<file path="src/rtl/uart_pkg.sv">
// Shared UART constants and the arbiter state encoding.
package uart_pkg;

    localparam int CLK_HZ      = 100_000_000;
    localparam int BIT_RATE    = 9600;
    localparam int CLK_PER_BIT = CLK_HZ / BIT_RATE;
    localparam int DATA_W      = 8;

    typedef enum logic [1:0] {
        IDLE      = 2'd0,
        WAIT_BYTE = 2'd1,
        SEND      = 2'd2
    } arb_state_t;

endpackage

</file>
<file path="src/rtl/uart_rr_picker.sv">
// Combinational round-robin picker: one-hot winner is the first set request
// found scanning upward from ptr, wrapping past NUM_REQ-1.
module uart_rr_picker #(
    parameter int NUM_REQ = 4,
    parameter int PTR_W   = $clog2(NUM_REQ)
) (
    input  logic [NUM_REQ-1:0] req,
    input  logic [PTR_W-1:0]   ptr,
    output logic [NUM_REQ-1:0] winner
);

    logic [2*NUM_REQ-1:0] req_dbl;
    logic [2*NUM_REQ-1:0] win_dbl;
    logic [NUM_REQ-1:0]   rot;
    logic [NUM_REQ-1:0]   rot_win;

    // Rotate so ptr sits at bit 0, isolate the lowest set bit, rotate back.
    assign req_dbl = {req, req} >> ptr;
    assign rot     = req_dbl[NUM_REQ-1:0];
    assign rot_win = rot & (~rot + NUM_REQ'(1));
    assign win_dbl = {rot_win, rot_win} << ptr;
    assign winner  = win_dbl[2*NUM_REQ-1:NUM_REQ];

endmodule

</file>
<file path="src/rtl/uart_tx_arbiter.sv">
// Round-robin, packet-locked arbiter feeding one uart_tx serializer.
// Define UART_TX_ARB_TIMEOUT_EN to force release of a stalled packet.
module uart_tx_arbiter #(
    parameter int NUM_REQ      = 4,
    parameter int DATA_W       = uart_pkg::DATA_W,
    parameter int TIMEOUT_CLKS = 104160
) (
    input  logic                      clk_i,
    input  logic                      reset_i,
    input  logic [NUM_REQ-1:0]        req_valid_i,
    input  logic [NUM_REQ*DATA_W-1:0] req_data_i,
    input  logic [NUM_REQ-1:0]        req_last_i,
    output logic [NUM_REQ-1:0]        req_ready_o,
    output logic [NUM_REQ-1:0]        grant_o,
    output logic                      busy_o,
    output logic [DATA_W-1:0]         tx_data_o,
    output logic                      tx_start_o,
    input  logic                      tx_done_i,
    output logic                      timeout_o
);
    import uart_pkg::*;

    localparam int PTR_W = $clog2(NUM_REQ);

    arb_state_t                state_reg, state_next;
    logic [NUM_REQ-1:0]        grant_reg, grant_next;
    logic [PTR_W-1:0]          ptr_reg, ptr_next;
    logic                      last_reg, last_next;
    logic [DATA_W-1:0]         tx_data_reg, tx_data_next;
    logic                      tx_start_reg, tx_start_next;
    logic                      timeout_reg, timeout_next;

    logic [NUM_REQ-1:0]               pick;
    logic [NUM_REQ-1:0][DATA_W-1:0]   masked_data;
    logic [DATA_W-1:0]                granted_data;
    logic                             granted_last;
    logic [PTR_W-1:0]                 grant_idx;
    logic [PTR_W-1:0]                 ptr_adv;
    logic                             xfer;
    logic                             expire;

    uart_rr_picker #(.NUM_REQ(NUM_REQ), .PTR_W(PTR_W)) u_picker (
        .req    (req_valid_i),
        .ptr    (ptr_reg),
        .winner (pick)
    );

    genvar gi;
    generate
        for (gi = 0; gi < NUM_REQ; gi++) begin : g_mask
            assign masked_data[gi] = grant_reg[gi] ? req_data_i[gi*DATA_W +: DATA_W] : '0;
        end
    endgenerate

    always_comb begin
        granted_data = '0;
        grant_idx    = '0;
        for (int i = 0; i < NUM_REQ; i++) begin
            granted_data = granted_data | masked_data[i];
            if (grant_reg[i]) grant_idx = PTR_W'(i);
        end
    end

    assign granted_last = |(req_last_i & grant_reg);
    assign ptr_adv      = (grant_idx == PTR_W'(NUM_REQ-1)) ? '0 : grant_idx + PTR_W'(1);
    assign req_ready_o  = (state_reg == WAIT_BYTE) ? grant_reg : '0;
    assign xfer         = |(req_valid_i & req_ready_o);

`ifdef UART_TX_ARB_TIMEOUT_EN
    localparam int CNT_W = $clog2(TIMEOUT_CLKS);

    logic [CNT_W-1:0] cnt_reg, cnt_next;
    logic             sent_reg, sent_next;

    // Only a packet that has already started can stall; the first byte may wait forever.
    assign expire = (state_reg == WAIT_BYTE) && sent_reg && !xfer &&
                    (cnt_reg == CNT_W'(TIMEOUT_CLKS-1));

    always_comb begin
        cnt_next  = '0;
        sent_next = sent_reg;
        if (state_reg == WAIT_BYTE && sent_reg && !xfer && !expire)
            cnt_next = cnt_reg + CNT_W'(1);
        if (xfer) sent_next = 1'b1;
        if (state_next == IDLE) sent_next = 1'b0;
    end

    always_ff @(posedge clk_i or posedge reset_i) begin
        if (reset_i) begin
            cnt_reg  <= '0;
            sent_reg <= 1'b0;
        end else begin
            cnt_reg  <= cnt_next;
            sent_reg <= sent_next;
        end
    end
`else
    assign expire = 1'b0;
`endif

    always_comb begin
        state_next    = state_reg;
        grant_next    = grant_reg;
        ptr_next      = ptr_reg;
        last_next     = last_reg;
        tx_data_next  = tx_data_reg;
        tx_start_next = tx_start_reg;
        timeout_next  = 1'b0;
        case (state_reg)
            IDLE: begin
                if (|req_valid_i) begin
                    grant_next = pick;
                    state_next = WAIT_BYTE;
                end
            end
            WAIT_BYTE: begin
                if (xfer) begin
                    tx_data_next  = granted_data;
                    last_next     = granted_last;
                    tx_start_next = 1'b1;
                    state_next    = SEND;
                end else if (expire) begin
                    grant_next   = '0;
                    ptr_next     = ptr_adv;
                    timeout_next = 1'b1;
                    state_next   = IDLE;
                end
            end
            SEND: begin
                if (tx_done_i) begin
                    tx_start_next = 1'b0;
                    if (last_reg) begin
                        grant_next = '0;
                        ptr_next   = ptr_adv;
                        state_next = IDLE;
                    end else begin
                        state_next = WAIT_BYTE;
                    end
                end
            end
            default: state_next = IDLE;
        endcase
    end

    always_ff @(posedge clk_i or posedge reset_i) begin
        if (reset_i) begin
            state_reg    <= IDLE;
            grant_reg    <= '0;
            ptr_reg      <= '0;
            last_reg     <= 1'b0;
            tx_data_reg  <= '0;
            tx_start_reg <= 1'b0;
            timeout_reg  <= 1'b0;
        end else begin
            state_reg    <= state_next;
            grant_reg    <= grant_next;
            ptr_reg      <= ptr_next;
            last_reg     <= last_next;
            tx_data_reg  <= tx_data_next;
            tx_start_reg <= tx_start_next;
            timeout_reg  <= timeout_next;
        end
    end

    assign grant_o    = grant_reg;
    assign busy_o     = (state_reg != IDLE);
    assign tx_data_o  = tx_data_reg;
    assign tx_start_o = tx_start_reg;
    assign timeout_o  = timeout_reg;

endmodule
</file>
<file path="config.mk">
export PLATFORM = ihp-sg13g2
export DESIGN_NAME = uart_tx_arbiter
export DESIGN_NICKNAME = d
export VERILOG_FILES = /design/src/rtl/uart_pkg.sv /design/src/rtl/uart_rr_picker.sv /design/src/rtl/uart_tx_arbiter.sv
export SDC_FILE = /design/constraint.sdc
export NUM_CORES = 1
export LEC_CHECK = 0
export BUFFER_PORTS_ARGS = -buffer_cell sg13g2_buf_2
export CAP_MARGIN = 20
export CORE_MARGIN = 24
export CORE_UTILIZATION = 40
export CTS_CLUSTER_DIAMETER = 60
export CTS_CLUSTER_SIZE = 4
export DETAILED_ROUTE_END_ITERATION = 6
export GPL_ROUTABILITY_DRIVEN = 0
export HOLD_SLACK_MARGIN = 0.03
export PLACE_DENSITY = 0.71
export REMOVE_ABC_BUFFERS = 1
export SETUP_SLACK_MARGIN = 0.5
export SYNTH_ARGS = -nofsm -noshare
export SYNTH_HDL_FRONTEND = slang
export SYNTH_SLANG_ARGS = --single-unit
</file>
<file path="constraint.sdc">
create_clock -name clk_i -period 1.1 [get_ports clk_i]
set_input_delay 0.22 -clock clk_i [delete_from_list [all_inputs] [get_ports clk_i]]
set_output_delay 0.22 -clock clk_i [all_outputs]
set_load 0.02 [all_outputs]
</file>
; ---- Word-level counts from Yosys, hierarchy flattened
; Index checks and enable logic that the tools add are counted.
[classes]
n_bitwise = 7
n_addsub = 2
muxes = 21
n_reduce_logical = 12
eq_ne = 7
shifts = 2
[op_table]
columns = op, n
row1 = $mux 8, 4
row2 = $or 8x8->8, 3
row3 = $mux 4, 4
row4 = $and 4x4->4, 3
row5 = $mux 2, 6
row6 = $reduce_or 4->1, 3
row7 = $reduce_and 3->1, 3
row8 = $ne 2x2->1 const B, 4
row9 = $pmux 4 s2, 1
row10 = $shl 8x2->8, 1
row11 = $shr 8x2->4, 1
row12 = $pmux 2 s3, 1
row13 = $reduce_bool 2->1, 3
row14 = $add 4x1->4 const B, 1
row15 = $eq 2x2->1 const B, 2
row16 = $mux 1, 4
row17 = $not 4->4, 1
row18 = $reduce_and 4->1, 1
row19 = $add 2x1->2 const B, 1
row20 = $eq 2x1->1 const B, 1
row21 = $logic_not 2->1, 1
row22 = $pmux 1 s2, 1
row23 = $reduce_and 2->1, 1
[totals]
ff_bits = 18

; ---- Logic depth before layout (Yosys ltp)
; Gate-level depths: netlist of the first run.
[depth]
ltp_word = 7
depth_mapped = 5
mapped_depth_nobuf = 5

; ---- Cells and area by module
; A second synthesis of the first run with hierarchy kept.
[hier_totals]
hier_cells = 137
hier_area_um2 = 2058.6
[by_module_without_submodules]
columns = mod, n_inst, cells_per_inst, area_per_inst_um2
row1 = uart_tx_arbiter, 1, 115, 1879.0
row2 = uart_rr_picker, 1, 22, 179.6

; ---- Worst setup path after synthesis of the first run
; Ideal clock, no wire load.
[synth_path]
kind = register -> output
startpoint = register grant_reg[2] (netlist: grant_o[2])
endpoint = output port req_ready_o[2]
path_stages_with_launch = 4
path_slack_ns = 0.145
arrival_time_ns = 0.735
required_ns = 0.880
cell_sequence = dfrbpq_1 > buf_1 > inv_1 > nor3_1
[synth_between]
elab_chain_len = 1
[synth_lines]
columns = item, line
row1 = start: declaration, uart_tx_arbiter.sv:26  ; logic [NUM_REQ-1:0] grant_reg, grant_next;
row2 = start signal: assignment, uart_tx_arbiter.sv:156  ; grant_reg <= grant_next;
row3 = $mux 4, uart_tx_arbiter.sv:66  ; assign req_ready_o = (state_reg == WAIT_BYTE) ? grant_reg : '0;
row4 = end: declaration, uart_tx_arbiter.sv:13  ; output logic [NUM_REQ-1:0] req_ready_o,
; Every way passes these cells.

; ---- Final worst setup path of the first run
[layout_path]
startpoint = register state_reg[0]
endpoint = output port busy_o
[layout_between]
elab_chain_len = 1
[layout_lines]
columns = item, line
row1 = start: declaration, uart_tx_arbiter.sv:25  ; arb_state_t state_reg, state_next;
row2 = start signal: assignment, uart_tx_arbiter.sv:155  ; state_reg <= state_next;
row3 = $reduce_bool 2->1, uart_tx_arbiter.sv:166  ; assign busy_o = (state_reg != IDLE);
row4 = end: declaration, uart_tx_arbiter.sv:15  ; output logic busy_o,
; Every way passes these cells.

==> impl_metrics.tcl, run 1 <==
set metrics [dict create \
    final_cell_mix "53 x buf_2, 23 x buf_1, 22 x a22oi_1, 22 x buf_8, 17 x nand2_1" \
    cp.arrival_ns 0.76 \
    cp.required_ns 0.88 \
    syn2layout_area_growth_pct 68.03 \
    critPathKind "flop to primary output" \
    taps 0 \
    clock-sinks 18 \
    core_sq_mm 0.004473 \
    ant_nets 0 \
    n_antenna_cell 0 \
    fmax_mhz 1024 \
    drive_gt1_share_pct 49.33 \
    initial_utilization_pct 43.77 \
    drt_iter0_markers 150 \
    rsz0062_at_grt "true" \
    power.total_mw 4.046 \
    synth.distinct_cells 27 \
    core.rowCount 17 \
    hold_class "input pin to flop" \
    power.density_mw_per_mm2 1230 \
    io_pins 62 \
    ys_warn_count 1 \
    cts_inserted_buffers 5 \
    worstSetupStartpointType "flop" \
    synth_seq_area_share_pct 45.06 \
    hpwlAfterDp_microns 4641 \
    routed-via-count 1344 \
    tns_ns 0 \
    synth.cell_area_sq_mm 0.001958 \
    drt-total-wl_microns 6542 \
    first_pass_iters 4 \
    end_kind "primary output" \
    irDropWorstVdd_mv 10.27 \
    postSynthCellCount 122 \
    root_buffer "buf_4" \
    grt_pass1_wl_microns 8812 \
    die_y_microns 118.0 \
    status "finished, final reports clean" \
    setup_viol 0 \
    synth_seq_cells 18 \
    hold_viol 0 \
    clock_tree.buffer_depth 2 \
    grt_usage_pct 5.781 \
    drv_slew 0 \
    final_common_cell "buf_2" \
    die_x_microns 118.0 \
    nets 266 \
    maxSlewHeadroom_pct 92.40 \
    grt_max_degree 9 \
    path_clk_slew_ns 0.04 \
    hold_buffers 0 \
    route.detailed.drc 0 \
    n_fill_cell 186 \
    drt-vias-per-instance 6.027 \
    io_buffer_count 60 \
    finalCritPeriodShare_pct 88.76 \
    clk_latency_ns 0.18 \
    drv_fanout 0 \
    drv_cap 0 \
    wl_per_cell_microns 29.34 \
    antenna_found_initial 0 \
    largest_register_ffs 8 \
    finClkSkew_ns 0.003609 \
    cts_tree "done" \
    cp_max_fo 4 \
    grt_overflow_total 0 \
    synth_area_per_cell_sq_um 16.05 \
    die_area_sq_mm 0.01391 \
    worst_pin_slew_ns 0.1907 \
    leakage_nw 112.8 \
    cts_max_level 2 \
    first_global_vias 1264 \
    fin_crit_ns 0.9764 \
]
## cell usage after synthesis
cell | count | area share [%]
and2_1 | 3 | 1.4
nor2b_2 | 1 | 0.65
nor2_1 | 1 | 0.37
or2_2 | 1 | 0.56
mux2_1 | 9 | 8.3
buf_8 | 1 | 1.2
tielo | 1 | 0.37
a21oi_1 | 1 | 0.46
or2_1 | 1 | 0.46
nand3b_1 | 2 | 1.3
a21o_1 | 3 | 1.9
a22oi_1 | 22 | 12
inv_4 | 1 | 0.56
a221oi_1 | 2 | 1.5
nor4_2 | 1 | 1.1
nand2_1 | 17 | 6.3
nor2b_1 | 1 | 0.46
nor3_1 | 3 | 1.4
and2_2 | 1 | 0.56
nor2_2 | 3 | 1.7
dfrbpq_1 | 18 | 45
mux2_2 | 1 | 1.0
nand2b_1 | 1 | 0.46
o21ai_1 | 11 | 5.1
inv_1 | 8 | 2.2
nand4_1 | 2 | 1.1
buf_1 | 6 | 2.2
## through the flow
| stage | util [%] | instance area (sq um) | setup slack [ns] | instances | hold slack (ns) |
|---|---|---|---|---|---|
| after floorplan | - | 1891 | 0.01534 | 115 | 0.3089 |
| after global placement | 56.96 | 2547 | 0.09213 | 188 | 0.3075 |
| after detailed placement | 56.96 | 2547 | 0.06988 | 188 | 0.3100 |
| after CTS | 68.76 | 3075 | 0.1405 | 214 | 0.2551 |
| after global routing | 73.55 | 3290 | 0.08628 | 223 | 0.2603 |
| final | 73.55 | 3290 | 0.1236 | 223 | 0.2633 |
## final cells by class
type	count	area, sq um	share of cell area [%]
Timing Repair Buffer	101	1272	38.67
Clock inverter	2	10.89	0.3309
Multi-Input combinational cell	87	961.6	29.23
Inverter	9	56.25	1.710
Clock buffer	5	72.58	2.206
Tie cell	1	7.258	0.2206
Sequential cell	18	909.0	27.63
## cell families (layout without fill, tap and decap cells)
group	count (synthesis)	after routing	share of synthesized area (%)
simple gates	38	38	17.80
compound gates	39	39	21.19
flops	18	18	45.06
mux	10	10	9.364
other cells	1	1	0.3709
buf+inv	16	117	6.212
## routing by layer
metal	up-vias	global-route usage [%]	routed length [microns]	part of all wire, %
Metal5	-	0	0	0
Metal4	0	0	240	3.7
Metal3	43	9.561	3019	46
Metal2	642	14.07	3282	50
Metal1	659	-	-	-
## path summary, 6_finish.rpt
kind	startpoint	endpoint	slack (ns)	depth (start not counted)
worst max-delay path	state_reg[0]	busy_o	0.12	5
worst min-delay path	req_valid_i[2]	grant_o[2]	0.26	3
worst max register to register	grant_o[2]	tx_data_o[5]	0.17	6
worst min register to register	ptr_reg[0]	ptr_reg[0]	0.34	1
max in group asynchronous	reset_i	tx_start_o	0.60	3
min in group asynchronous	reset_i	grant_o[2]	0.29	2
## critical path, stage by stage, from the launching register on
cell and delay [ns]:
dfrbpq_2 0.20, buf_1 0.09, buf_8 0.09, nor2_2 0.07, inv_2 0.05, buf_8 0.08
## where the power goes
part,switching (mW),internal (mW)
Combinational,0.910,1.30
Sequential,0.171,1.34
Clock,0.153,0.172
## timing repair
item	in CTS	in global routing
hold endpoints to repair	0	0
pin swaps	7	4
resized for setup	43	17
setup buffers	19	9
setup endpoints to repair	42	44
(Power assumes the default switching activity.)
==> run 2, diff against run 1 <==
--- a/config.mk
+++ b/config.mk
@@ -5,6 +5,7 @@
 export SDC_FILE = /design/constraint.sdc
 export NUM_CORES = 1
 export LEC_CHECK = 0
+export ABC_AREA = 1
 export BUFFER_PORTS_ARGS = -buffer_cell sg13g2_buf_2
 export CAP_MARGIN = 20
 export CORE_MARGIN = 24
@@ -14,9 +15,10 @@
 export DETAILED_ROUTE_END_ITERATION = 6
 export GPL_ROUTABILITY_DRIVEN = 0
 export HOLD_SLACK_MARGIN = 0.03
-export PLACE_DENSITY = 0.71
+export PLACE_DENSITY = 0.69
 export REMOVE_ABC_BUFFERS = 1
 export SETUP_SLACK_MARGIN = 0.5
 export SYNTH_ARGS = -nofsm -noshare
 export SYNTH_HDL_FRONTEND = slang
+export SYNTH_HIERARCHICAL = 1
 export SYNTH_SLANG_ARGS = --single-unit
==> constraint.sdc (replaced) <==
create_clock -name clk_i -period 0.85 [get_ports clk_i]
set_input_delay 0.17 -clock clk_i [delete_from_list [all_inputs] [get_ports clk_i]]
set_output_delay 0.17 -clock clk_i [all_outputs]
set_load 0.02 [all_outputs]
==> run 2 against run 1 <==
The flow now finishes with violations (setup timing). Largest cell class unchanged. Cell count increased by 49%. Register-to-register slack got worse by 0.39 ns. Sequential share of layout area is 5.7 points lower. Wire length increased by 6.7%. Non-clock buffer count rose by 22. First-iteration DRC count down 54%. Synthesized area increased by 27%.
==> impl_metrics.tcl, run 2 <==
set metrics [dict create \
    fin_crit_ns 1.067 \
    synth_area_per_cell_sq_um 11.82 \
    cp.required_ns 0.92 \
    drt-total-wl_microns 6981 \
    hold_buffers 0 \
    status "finished with violations" \
    synth_top_cell_by_area "dfrbpq_1" \
    drt_iter0_markers 69 \
    cts_inserted_buffers 5 \
    cts_tree "done" \
    ys_warn_count 4 \
    multi_input_area_sq_mm 0.001441 \
    leakage_nw 155.4 \
    power.density_mw_per_mm2 1474 \
    drv_fanout 0 \
    route.detailed.drc 0 \
    critPathKind "flop to flop" \
    n_fill_cell 294 \
    first_pass_iters 4 \
    synth_seq_area_share_pct 35.37 \
    syn2layout_area_growth_pct 65.72 \
    grt_overflow_total 0 \
    grt_max_degree 9 \
    antenna_found_initial 0 \
    core_sq_mm 0.005951 \
    regArea_sq_um 905.4 \
    final_common_cell "nand2_1" \
    initial_utilization_pct 41.89 \
    worst_pin_slew_ns 0.1509 \
    drv_slew 0 \
    maxSlewHeadroom_pct 93.98 \
    hold_class "input pin to async pin" \
    grt_pass1_wl_microns 10560 \
    synth_seq_cells 18 \
    clock-sinks 18 \
    die_x_microns 126.9 \
    cp_max_fo 6 \
    end_kind "flop" \
    core.rowCount 20 \
    io_pins 62 \
    clock_tree.buffer_depth 2 \
    die_area_sq_mm 0.01612 \
    largest_register_ffs 8 \
    yosysTopAreaCellShare_pct 35.37 \
    io_buffer_count 60 \
    synth.distinct_cells 23 \
    synth.cell_area_sq_mm 0.002493 \
    hold_viol 0 \
    worst_path_largest_cell_delay_ns 0.24 \
    hpwlAfterDp_microns 5313 \
    wl_per_cell_microns 20.96 \
    drv_cap 0 \
    synthTopCellsByArea "dfrbpq_1 35%, nand2_1 25%, nand3_1 5.8%" \
    final_cell_count_no_fill 333 \
    fmax_mhz 936.9 \
    routed-via-count 1709 \
    postSynthCellCount 211 \
    finalCritPeriodShare_pct 125.6 \
    drive_gt1_share_pct 44.44 \
    drt-vias-per-instance 5.132 \
    power.total_mw 6.091 \
    nets 376 \
    placed_cells 302 \
    failed_checks "setup timing" \
    finClkSkew_ns 0.004014 \
    rsz0062_at_grt "true" \
    final_cell_mix "61 x nand2_1, 49 x buf_2, 45 x buf_1" \
    taps 0 \
    worstSetupStartpointType "flop" \
    die_y_microns 126.9 \
    path_clk_slew_ns 0.04 \
    yosysMostFrequentCell "nand2_1" \
    cpMostUsedCell "nand2_2" \
    cp.arrival_ns 1.14 \
    root_buffer "buf_4" \
    first_global_vias 1641 \
    clk_latency_ns 0.18 \
    irDropWorstVdd_mv 14.69 \
    cp_cell_sequence "inv_8 -> nand2_2 -> nand3_1 -> nand2_2 -> nand2_2 -> nor2_2 -> nand2_2 -> nand2_2 -> nand2_2 -> nand2_2 -> nand2_1 -> nand2_1" \
    cts_max_level 2 \
    cpMaxStageDelayCell "dfrbpq_2" \
    ant_nets 0 \
    ys_top_cells_by_count "85 x nand2_1, 25 x inv_1, 18 x dfrbpq_1" \
    setup_ws_ns -0.2174 \
    n_antenna_cell 0 \
    synthFlopType "dfrbpq_1" \
    setup_viol 23 \
    grt_usage_pct 5.877 \
]
run 2: changes by cell type after synthesis, moves of 7 or more:
cell     previous run  this run
nand2_2             0        10
nand2_1            17        85
inv_1               8        25
nand3_1             0        16
a22oi_1            22         0
mux2_1              9         2
nand4_1             2        10
run 2: cells by family (layout without fill, tap and decap cells):
kind of cell	count (synthesis)	count (layout)	synth area share [%]
compound gates	15	15	5.459
buf+inv	36	158	11.86
flops	18	18	35.37
mux	2	2	1.456
other cells	1	1	0.2911
simple gates	139	139	45.56
run 2: critical path, delay by kind of cell (launching register included):
kind,cells,cell delay [ns]
and+or+nand+nor,11,0.66
buffers and inverters,1,0.04
DFF,1,0.24
run 2: repair_timing:
item,CTS,global route
endpoints found under the setup margin,52,36
hold endpoints to repair,0,0
setup buffers,19,5
gates resized for setup,65,25
pin swaps,9,7
run 2: cell type report:
cell class                 instances  area share, %
tie                                1         0.1757
sequential                        18          21.91
clock buffer                       5          1.757
timing repair buffer             123          36.58
multi-input combinational        156          34.87
inverter                          28          4.436
clock inverter                     2         0.2635
run 2: path summary, 6_finish.rpt:
path / from / to / slack [ns] / cells past startpoint
min: reset_i / tx_data_o[2] / 0.23 / 2
min reg2reg: tx_data_o[4] / tx_data_o[4] / 0.32 / 2
max reg2reg: ptr_reg[0] / grant_o[3] / -0.22 / 12
max: ptr_reg[0] / grant_o[3] / -0.22 / 12
max in group asynchronous: reset_i / tx_data_o[1] / 0.50 / 3
min in group clk_i: req_data_i[16] / tx_data_o[0] / 0.28 / 5
run 2: report_power, final:
| group | internal, mW | switching (mW) |
|---|---|---|
| registers | 1.70 | 0.211 |
| logic | 1.98 | 1.79 |
| clock network | 0.223 | 0.197 |
run 2: layer usage:
| layer | vias up | wire (microns) | track usage, % |
|---|---|---|---|
| Metal5 | - | 0 | 0 |
| Metal4 | 0 | 189 | 0.1754 |
| Metal1 | 923 | - | - |
| Metal3 | 47 | 2291 | 7.275 |
| Metal2 | 739 | 4500 | 17.33 |
run 2: stage by stage:
step	setup WS, ns	hold WS [ns]	area [sq um]	utilization [%]	TNS, ns
floorplan	-0.2118	0.2998	2373	-	-1.838
global placement	-0.2243	0.2862	3271	54.97	-1.676
detailed placement	-0.2426	0.2880	3271	54.97	-1.892
CTS	-0.1880	0.2261	3977	66.83	-1.553
global route	-0.3149	0.2218	4131	69.42	-3.638
finish	-0.2174	0.2300	4131	69.42	-1.935
==> run 3, diff against run 2 <==
--- a/config.mk
+++ b/config.mk
@@ -15,10 +15,9 @@
 export DETAILED_ROUTE_END_ITERATION = 6
 export GPL_ROUTABILITY_DRIVEN = 0
 export HOLD_SLACK_MARGIN = 0.03
-export PLACE_DENSITY = 0.69
+export PLACE_DENSITY = 0.8
 export REMOVE_ABC_BUFFERS = 1
 export SETUP_SLACK_MARGIN = 0.5
 export SYNTH_ARGS = -nofsm -noshare
 export SYNTH_HDL_FRONTEND = slang
-export SYNTH_HIERARCHICAL = 1
 export SYNTH_SLANG_ARGS = --single-unit
==> run 3 against run 2 <==
The flow still finishes with violations (setup timing). Worst setup slack worse by 0.026 ns. Critical path depth is 4 lower. Via count is 2.6% lower. Critical path type unchanged. Critical endpoint is now grant_o[0].
==> impl_metrics.tcl, run 3 <==
set metrics [dict create \
    synth.cell_area_sq_mm 0.002344 \
    hold_class "input pin to flop" \
    maxSlewHeadroom_pct 91.86 \
    finalCritPeriodShare_pct 128.7 \
    synth_seq_cells 18 \
    wl_metal4_microns 581 \
    postSynthCellCount 181 \
    finClkSkew_ns 0.008784 \
    synth_seq_area_share_pct 37.62 \
    largest_register_ffs 8 \
    end_kind "flop" \
    clk_latency_ns 0.19 \
    first_global_vias 1729 \
    drt-vias-per-instance 5.513 \
    leakage_nw 142.4 \
    drv_slew 0 \
    yosysMostFrequentCell "nand2_1" \
    synth_compound_area_share_pct 4.485 \
    drv_fanout 0 \
    setup_ws_ns -0.2438 \
    rsz0062_at_grt "true" \
    synthTopCellsByArea "dfrbpq_1 38%, nand2_1 22%, nand3_1 6.6%" \
    synthMuxAreaShare_pct 6.192 \
    drt-total-wl_microns 7765 \
    metal3_length_microns 3169 \
    cpMostUsedCell "nand3_1" \
    final_cell_mix "60 x nand2_1, 57 x buf_2, 36 x buf_1" \
    wl_per_cell_microns 25.71 \
    fmax_mhz 914.2 \
    ys_top_cells_by_count "72 x nand2_1, 18 x dfrbpq_1, 17 x nand3_1" \
    first_pass_iters 4 \
    taps 0 \
    ys_warn_count 1 \
    synth-simple-area-share_pct 41.49 \
    metal2_usage_pct 17.29 \
    cpMaxStageDelayCell "dfrbpq_2" \
    worstSetupStartpointType "flop" \
    core_sq_mm 0.005481 \
    synthFlopType "dfrbpq_1" \
    grt_overflow_total 0 \
    power.density_mw_per_mm2 1640 \
    core.rowCount 19 \
    die_x_microns 124.6 \
    cp_num_buf_inv 2 \
    syn2layout_area_growth_pct 68.50 \
    nets 345 \
    hold_viol 0 \
    status "finished with violations" \
    clock_tree.buffer_depth 2 \
    synth_comb_area_leader "simple AND/OR/NAND/NOR gates" \
    cp_cell_sequence "nand2_1 -> nand3_1 -> buf_1 -> buf_1 -> nand3_1 -> nand3_1 -> nand3_1 -> nand2_1" \
    use_metal3_pct 10.07 \
    final_area_sq_mm 0.003950 \
    placed_cells 274 \
    n_antenna_cell 0 \
    clock-sinks 18 \
    die_y_microns 124.6 \
    routed-via-count 1665 \
    metal2_length_microns 4013 \
    worst_pin_slew_ns 0.2042 \
    io_buffer_count 60 \
    grt_pass1_wl_microns 11580 \
    path_clk_slew_ns 0.05 \
    cp.arrival_ns 1.16 \
    placed_area_sq_mm 0.003115 \
    initial_utilization_pct 42.77 \
    final_common_cell "nand2_1" \
    cp.required_ns 0.91 \
    io_pins 62 \
    drv_cap 0 \
    synth_xor_area_share_pct 0 \
    setup_viol 21 \
    synth.distinct_cells 22 \
    final_cell_count_no_fill 302 \
    synth_top_cell_by_area "dfrbpq_1" \
    irDropWorstVdd_mv 10.98 \
    synth_area_per_cell_sq_um 12.95 \
    grt_usage_pct 6.735 \
    ant_nets 0 \
    cts_tree "done" \
    cts_max_level 2 \
    yosysTopAreaCellShare_pct 37.62 \
    failed_checks "setup timing" \
    grt_max_degree 9 \
    top_usage_layer "Metal2" \
    route.detailed.drc 0 \
    drive_gt1_share_pct 46.69 \
    cts_inserted_buffers 5 \
    root_buffer "buf_4" \
    cp_max_fo 6 \
    grt_use_metal4_pct 0.4745 \
    fin_crit_ns 1.094 \
    worst_path_largest_cell_delay_ns 0.25 \
    drt_iter0_markers 71 \
    antenna_found_initial 0 \
    die_area_sq_mm 0.01551 \
    hpwlAfterDp_microns 5382 \
    critical-path-top-delay-family "simple AND/OR/NAND/NOR gates" \
    critPathKind "flop to flop" \
]
[run 3: power breakdown]
| group | switching, mW | internal [mW] |
|---|---|---|
| registers | 0.259 | 1.78 |
| logic | 1.79 | 2.22 |
| clock network | 0.213 | 0.223 |
[run 3: path summary, 6_finish.rpt]
path / depth (start not counted) / slack, ns / startpoint / to
worst max register to register: 8 / -0.24 / ptr_reg[0] / grant_o[0]
worst min register to register: 1 / 0.34 / tx_data_o[7] / tx_data_o[7]
worst max-delay path: 8 / -0.24 / ptr_reg[0] / grant_o[0]
max in group asynchronous: 3 / 0.51 / reset_i / tx_data_o[6]
worst min-delay path: 2 / 0.16 / tx_done_i / tx_start_o
min in group asynchronous: 3 / 0.30 / reset_i / tx_data_o[1]
[run 3: logic make-up after synthesis]
kind of cell           Yosys count
AND/OR/NAND/NOR                120
buffers and inverters           23
multiplexers                     8
AO/OA/AOI/OAI                   11
flip-flops                      18
other                            1
[run 3: area by class of cell]
type                    instances  area (sq um)
fillers                       227          1531
repair buffers                122          1528
multi-input cells             139          1305
flip-flops and latches         18         905.4
inverters                      15         121.6
clock buffers                   5         72.58
clock inverters                 2         10.89
tie cells                       1         7.258
[run 3: what timing repair did]
| action | CTS | global route |
|---|---|---|
| resized for setup | 76 | 14 |
| gates cloned | 0 | 0 |
| setup buffers | 13 | 8 |
| endpoints found under the setup margin | 54 | 38 |
| hold buffers | 0 | 0 |
| pin swaps | 9 | 15 |
| endpoints found under the hold margin | 0 | 0 |
[run 3: metrics by stage]
stage | hold slack (ns) | utilization (%) | worst slack [ns] | power, mW | TNS, ns
2_1_floorplan | 0.2492 | - | -0.2907 | 3.377 | -3.781
5_1_grt | 0.1539 | 72.06 | -0.3707 | 6.853 | -4.231
6_report | 0.1577 | 72.06 | -0.2438 | 6.477 | -2.891
3_3_place_gp | 0.3052 | 56.84 | -0.1627 | 4.450 | -1.725
4_1_cts | 0.1409 | 69.81 | -0.1479 | 6.101 | -2.103
3_5_place_dp | 0.2917 | 56.84 | -0.2077 | 4.509 | -2.282
[run 3: layer usage]
metal,vias to the layer above,share of wire [%]
Metal1,846,-
Metal2,744,52
Metal3,75,41
Metal4,0,7.5
Metal5,-,0
